## config.mk

```make
export PLATFORM = ihp-sg13g2
export DESIGN_NAME = pdm_mic_array
export DESIGN_NICKNAME = d
export VERILOG_FILES = /design/src/rtl/pdm_mic_array.sv
export SDC_FILE = /design/constraint.sdc
export NUM_CORES = 2
export LEC_CHECK = 0
export ABC_AREA = 1
export BUFFER_PORTS_ARGS = -buffer_cell sg13g2_buf_2
export CAP_MARGIN = 25
export CORE_ASPECT_RATIO = 0.9
export CORE_UTILIZATION = 45
export CTS_CLUSTER_DIAMETER = 100
export DETAILED_ROUTE_END_ITERATION = 12
export SETUP_SLACK_MARGIN = 0.02
export SYNTH_ARGS = -nofsm -noshare
export SYNTH_HDL_FRONTEND = slang
export SYNTH_SLANG_ARGS = --single-unit
```

## constraint.sdc

```tcl
create_clock -name clk -period 4.95 [get_ports clk]
set_clock_uncertainty 0.15 [all_clocks]
set_input_delay 0.99 -clock clk [delete_from_list [all_inputs] [get_ports clk]]
set_output_delay 0.99 -clock clk [all_outputs]
set_load 0.01 [all_outputs]
```

## src/rtl/pdm_mic_array.sv

```systemverilog
// Multi-microphone PDM front end: PDM clock generation, per-channel CIC decimation
// and a channel-serial valid/ready output with warm-up suppression and overrun flag.
module pdm_mic_array #(
  parameter int N_MICS  = 2,
  parameter int CLK_DIV = 6,
  parameter int DECIM   = 64,
  parameter int ORDER   = 4,
  parameter int OUT_W   = 16
) (
  input  logic                          clk,
  input  logic                          reset,
  output logic                          pdm_clk,
  input  logic [N_MICS-1:0]             pdm_data,
  output logic [OUT_W-1:0]              out_data,
  output logic [$clog2(2*N_MICS)-1:0]   out_chan,
  output logic                          out_last,
  output logic                          out_valid,
  input  logic                          out_ready,
  output logic                          overrun
);

  localparam int N_CH = 2 * N_MICS;
  localparam int CH_W = $clog2(N_CH);
  localparam int W    = ORDER * $clog2(DECIM) + 2;
  localparam int PH_W = $clog2(2 * CLK_DIV);
  localparam int DC_W = $clog2(DECIM);
  localparam int WU_W = $clog2(ORDER + 1);

  typedef enum logic {S_IDLE, S_SEND} state_e;

  logic [PH_W-1:0]   ph_q, ph_d;
  logic              pdm_clk_q, pdm_clk_d;
  logic [N_MICS-1:0] meta_q, sync_q;
  logic [DC_W-1:0]   dc_q, dc_d;
  logic [WU_W-1:0]   warm_q, warm_d;
  state_e            state_q, state_d;
  logic [CH_W-1:0]   chan_q, chan_d;
  logic              overrun_q, overrun_d;
  logic [W-1:0]      integ_q [N_CH][ORDER];
  logic [W-1:0]      integ_d [N_CH][ORDER];
  logic [W-1:0]      dly_q   [N_CH][ORDER];
  logic [W-1:0]      dly_d   [N_CH][ORDER];
  logic [OUT_W-1:0]  buf_q   [N_CH];
  logic [OUT_W-1:0]  buf_d   [N_CH];

  logic en_left, en_right, frame_stb, emit;

  // NOTE: every signal written in always_comb gets a default first, so no path can infer a latch.
  always_comb begin
    ph_d      = (ph_q == PH_W'(2 * CLK_DIV - 1)) ? '0 : ph_q + 1'b1;
    pdm_clk_d = (ph_d < PH_W'(CLK_DIV));
    en_left   = (ph_q == PH_W'(CLK_DIV - 1));
    en_right  = (ph_q == PH_W'(2 * CLK_DIV - 1));
    dc_d      = en_right ? dc_q + DC_W'(1) : dc_q;
    frame_stb = en_right && (dc_q == DC_W'(DECIM - 1));
    emit      = frame_stb && (warm_q == WU_W'(ORDER));
  end

  // Each integrator stage adds the previous stage's registered value; the extra
  // pipeline delay does not change the decimated result.
  always_comb begin
    integ_d = integ_q;
    for (int c = 0; c < N_CH; c++) begin
      if ((c % 2 == 0) ? en_left : en_right) begin
        integ_d[c][0] = integ_q[c][0] + (sync_q[c/2] ? W'(1) : {W{1'b1}});
        for (int k = 1; k < ORDER; k++) begin
          integ_d[c][k] = integ_q[c][k] + integ_q[c][k-1];
        end
      end
    end
  end

  always_comb begin
    logic [W-1:0] x;
    x     = '0;
    dly_d = dly_q;
    buf_d = buf_q;
    if (frame_stb) begin
      for (int c = 0; c < N_CH; c++) begin
        x = integ_q[c][ORDER-1];
        for (int k = 0; k < ORDER; k++) begin
          dly_d[c][k] = x;
          x = x - dly_q[c][k];
        end
        buf_d[c] = x[W-1 -: OUT_W];
      end
    end
  end

  always_comb begin
    state_d   = state_q;
    chan_d    = chan_q;
    overrun_d = overrun_q;
    warm_d    = warm_q;
    if (frame_stb && (warm_q != WU_W'(ORDER))) begin
      warm_d = warm_q + WU_W'(1);
    end
    if (emit) begin
      // A new frame always wins; anything still unsent from the old one is lost.
      state_d = S_SEND;
      chan_d  = '0;
      if (state_q == S_SEND) overrun_d = 1'b1;
    end else if (state_q == S_SEND && out_ready) begin
      if (chan_q == CH_W'(N_CH - 1)) begin
        state_d = S_IDLE;
        chan_d  = '0;
      end else begin
        chan_d = chan_q + CH_W'(1);
      end
    end
  end

  // NOTE: sequential state uses non-blocking assignments only, so all flops update together.
  always_ff @(posedge clk or negedge reset) begin
    if (!reset) begin
      ph_q      <= '0;
      pdm_clk_q <= 1'b0;
      meta_q    <= '0;
      sync_q    <= '0;
      dc_q      <= '0;
      warm_q    <= '0;
      state_q   <= S_IDLE;
      chan_q    <= '0;
      overrun_q <= 1'b0;
      // NOTE: these arrays are small register files that must start from zero, so they are reset like any flop.
      for (int c = 0; c < N_CH; c++) begin
        buf_q[c] <= '0;
        for (int k = 0; k < ORDER; k++) begin
          integ_q[c][k] <= '0;
          dly_q[c][k]   <= '0;
        end
      end
    end else begin
      ph_q      <= ph_d;
      pdm_clk_q <= pdm_clk_d;
      meta_q    <= pdm_data;
      sync_q    <= meta_q;
      dc_q      <= dc_d;
      warm_q    <= warm_d;
      state_q   <= state_d;
      chan_q    <= chan_d;
      overrun_q <= overrun_d;
      integ_q   <= integ_d;
      dly_q     <= dly_d;
      buf_q     <= buf_d;
    end
  end

  assign pdm_clk   = pdm_clk_q;
  assign out_valid = (state_q == S_SEND);
  assign out_chan  = chan_q;
  assign out_last  = out_valid && (chan_q == CH_W'(N_CH - 1));
  assign out_data  = buf_q[chan_q];
  assign overrun   = overrun_q;

endmodule

```

; ---- After elaboration in Yosys (flattened, before gate mapping)
; Cells that the tools add are included.
[totals]
elab_cells = 111
latch_bits = 0
regBits = 918
rom_bits = 0
n_memories = 0
ram_bits = 0
out_inout_bits = 22
[classes]
n_reduce_logical = 9
shifts = 0
multipliers = 0
n_bitwise = 1
n_div = 0
muxes = 12
n_lt_le_gt_ge = 2
n_eq_ne = 6
n_addsub = 36
[op_table]
columns = operator, n
row1 = adder 26 bit, 16
row2 = subtractor 26 bit, 16
row3 = 2-to-1 mux 26 bit, 2
row4 = binary-select mux 16 bit (select 2 bit), 1
row5 = 2-to-1 mux 16 bit, 2
row6 = adder 6 x 1 -> 6 bit (second input constant), 1
row7 = == test 6 bit (second input constant), 1
row8 = 2-to-1 mux 2 bit, 3
row9 = logical AND 1 bit, 5
row10 = adder 4 x 1 -> 4 bit (second input constant), 1
row11 = == test 4 x 3 -> 1 bit (second input constant), 1
row12 = == test 4 bit (second input constant), 1
row13 = < comparator 4 x 3 -> 1 bit (second input constant), 1
row14 = 2-to-1 mux 4 bit, 1
row15 = AND reduction 2 bit, 2
row16 = nonzero test 2 bit, 2
row17 = adder 3 x 1 -> 3 bit (second input constant), 1
row18 = == test 3 bit (second input constant), 1
row19 = greater-or-equal comparator 3 bit (second input constant), 1
row20 = 2-to-1 mux 1 bit, 3
row21 = != test 3 bit (second input constant), 1
row22 = inverter 2 -> 3 bit, 1
row23 = adder 2 x 1 -> 2 bit (second input constant), 1
row24 = == test 2 bit (second input constant), 1

; ---- Logic depth before layout (Yosys ltp)
[depth]
depth_word = 5
ltp_mapped = 55

; ---- Worst setup path before layout
; No wires, ideal clock.
[synth_timing]
path_type = flip-flop to flip-flop
start = register integ_q[105] (netlist bit)
end = register buf_q[31] (netlist bit)
path_slack_ns = 1.039
setup_ns = 0.117
arrival_time_ns = 3.644
path_stages_with_launch = 52
synth_period_minus_slack_ns = 3.911
path_cell_list = dfrbpq_1 -> buf_8 -> xnor2_1 -> a21oi_2 -> nand2_2 -> nand3_1 -> nand2_2 -> nand3_1 -> buf_4 -> nand2_2 -> nand2_2 -> nand2_2 -> nand3_1 -> buf_4 -> nand2_2 -> nand3_1 -> nand2_2 -> nand3_1 -> [... 16 more ...] -> nand2_2 -> nor2b_1 -> nand2b_1 -> nand2_2 -> xnor2_1 -> nand3_1 -> buf_2 -> nand3_1 -> nand2_2 -> nand3_1 -> buf_2 -> nand2_1 -> nand2_1 -> nand2_1 -> inv_1 -> nand2_2 -> nand3_1 -> nand2_2
[synth_between]
elab_chain_cells = 4
[synth_lines]
columns = item, line
row1 = start: declaration, 39  ; logic [W-1:0] integ_q [N_CH][ORDER];
row2 = start signal: assignment, 143  ; integ_q <= integ_d;
row3 = subtractor 26 bit (4 in a row), 83  ; x = x - dly_q[c][k];
row4 = end signal: assignment, 145  ; buf_q <= buf_d;
row5 = end: declaration, 43  ; logic [OUT_W-1:0] buf_q [N_CH];
; Every way passes these cells.
; A chain may end at the register's enable or synchronous reset.

; ---- Worst setup path in the final report
[layout_timing]
start = register dly_q[287] (netlist bit)
end = register buf_q[47] (netlist bit)
[layout_between]
elab_chain_cells = 4
[layout_lines]
columns = item, line
row1 = start: declaration, 41  ; logic [W-1:0] dly_q [N_CH][ORDER];
row2 = start signal: assignment, 144  ; dly_q <= dly_d;
row3 = subtractor 26 bit (4 in a row), 83
; Every way passes these cells.

==> flow_summary.ini <==
[outcome]
status = finished, violations left
violations = fanout limit

[synthesis]
synth-warning-count = 1
syn_avg_cell_area_um2 = 12.4
ys_seq_area_frac = 0.371
synthFlopType = dfrbpq_1
syn_nets = 9794
synth_cell_types = 36
mappedNetlistArea_mm2 = 0.121
synth_cells = 9789
ys_ff_latch = 918

[route]
drcViolationCount = 0
first_iter_violations = 2492
detail-route-antenna-nets = 0
viasPerCell = 5.77
vias = 56241
drt_pre_antenna_iters = 8
routed_wirelength_um = 205000
wl_per_cell_um = 21.0

[clock_network]
root_buffer = buf_16
cts_tree = done
numCtsBuffers = 165
clock-sinks = 918
cts_max_level = 5
worstSkewPairLatency_ns = 0.41
cts_buffer_depth = 4
postCtsHoldBufs = 0
cts.clk_slew.worst_paths_ns = 0.02

[global_route]
grt.overflow.total = 0
grt_pass1_wl_um = 333000
grt_max_degree = 17
track_usage = 0.0848
grt_pass1_vias = 54958
antenna_found_initial = 0

[worst_setup_path]
critical_path.top_delay_family = simple AND/OR/NAND/NOR gates
crit_type = reg2reg
critPathMaxStageDelay_ns = 0.20
startpoint_type = flop
worst-r2r-setup-slack_ns = 0.49
cp_max_fo = 4
arrival_ns = 4.61
cp_slowest_cell = dfrbpq_1
cpMostUsedCell = nand3_1
cp_data_required_time_ns = 5.10
endpoint_kind = flop
critPathBufInv = 5

[final_layout]
mostFrequentLayoutCell = nand2_1
nNetsFinal = 9742
area_growth_pct = 4.99
drive_gt1_frac = 0.0673
diodes = 0
fin_area_mm2 = 0.127
final_cell_mix = 1768 x nand2_1, 1463 x nor2_1, 932 x a21oi_1

[die]
core_area_mm2 = 0.267
dieArea_mm2 = 0.307
tap-cell-count = 0
ioPinCount = 27
fp.dieW_um = 582
row_count = 129
start_util = 0.455
die_y_um = 527

[timing]
finalSetupViolCount = 0
finalWorstSetupSlack_ns = 0.486
drv_fanout = 1
slew_headroom = 0.631
min_period_ns = 4.46
worstMarginPinSlew_ns = 0.925
tns_ns = 0
drv_slew = 0
fmax_ghz = 0.224
hold_viol = 0
period_share = 0.902

[job]
drv_cap = 0

[min_path]
min_path_type = reg2reg

[placed_design]
numPortBuffers = 26
place_area_mm2 = 0.118
place_ws_ns = 0.170
dpl.hpwl_um = 163000
gp_congestion = 0.439

[power_and_ir_drop]
p_leak_nw = 9380
power_density_mw_per_mm2 = 229
peakVddDrop_uv = 8270
[area by class of cell]
class | count | area, µm²
clock inverters | 3 | 20.0
inverters | 893 | 4890
repair buffers | 615 | 4730
fillers | 15881 | 139000
clock buffers | 178 | 8070
flip-flops and latches | 918 | 45000
multi-input cells | 7144 | 64600
[metal layers]
layer   global-route usage  share of wire  routed length, µm
Metal2               0.205           0.54             111000
Metal3               0.138           0.43              88700
Metal4            0.000968          0.026               5280
Metal5                   0       0.000063                 13
[sequential cells by signal, summed over array words and instances (netlist names)]
register,cells
meta_q,2
ph_q,4
dc_q,6
integ_q,416
overrun,1
pdm_clk,1
out_valid,1
out_chan,2
sync_q,2
dly_q,416
warm_q,3
buf_q,64
[synth_stat cells (56+ instances only)]
| cell | number | area, µm² |
|---|---|---|
| xor2_1 | 233 | 3380 |
| a21oi_1 | 932 | 8460 |
| nor2b_1 | 187 | 1700 |
| nand2b_1 | 359 | 3260 |
| nand3_1 | 516 | 4680 |
| nand2_2 | 297 | 3230 |
| inv_1 | 877 | 4770 |
| dfrbpq_1 | 918 | 45000 |
| nor2_1 | 1470 | 10700 |
| a22oi_1 | 56 | 608 |
| nand2_1 | 1782 | 12900 |
| buf_1 | 713 | 5170 |
| o21ai_1 | 508 | 4610 |
| xnor2_1 | 571 | 8290 |
[cells by family (layout without fill, tap and decap cells)]
logic type	count (synthesis)	in the layout	synth area share
buf+inv	1727	1689	0.0971
xor+xnor	804	804	0.0963
simple gates	4798	4798	0.317
mux	5	5	0.000748
flops	918	918	0.371
compound gates	1537	1537	0.117
[path summary, 6_finish.rpt]
check,from,endpoint,depth (start not counted)
worst max-delay path,dly_q[287],buf_q[47],44
worst min-delay path,meta_q[0],sync_q[0],0
worst max register to register,dly_q[287],buf_q[47],44
worst min register to register,meta_q[0],sync_q[0],0
max in group asynchronous,reset,buf_q[24],6
min in group asynchronous,reset,integ_q[153],2
[power breakdown]
group | internal [W] | switching (W)
registers | 0.0117 | 0.00110
logic | 0.00377 | 0.00487
clock network | 0.00523 | 0.00249
[timing repair]
action | 4_1_cts | 5_1_grt
setup buffers | 0 | 86
endpoints found under the setup margin | 0 | 15
resized for setup | 0 | 29
[worst register-to-register path: cells and delay by family, from the launching register on]
| kind | cells | stage delay (ns) |
|---|---|---|
| buf+inv | 5 | 0.43 |
| xor+xnor | 1 | 0.12 |
| simple gates | 37 | 3.33 |
| compound gates | 1 | 0.10 |
| flops | 1 | 0.20 |
[metrics by stage]
step | power [W] | instances | utilization | hold slack, ns
5_1_grt | 0.0308 | 9751 | 0.477 | 0.0486
2_1_floorplan | 0.0201 | 9789 | - | 0.0336
3_5_place_dp | 0.0214 | 9484 | 0.444 | 0.0348
3_3_place_gp | 0.0210 | 9484 | 0.444 | 0.0347
4_1_cts | 0.0292 | 9665 | 0.474 | 0.0417
6_report | 0.0291 | 9751 | 0.477 | 0.0421
(Power assumes the default switching activity.)
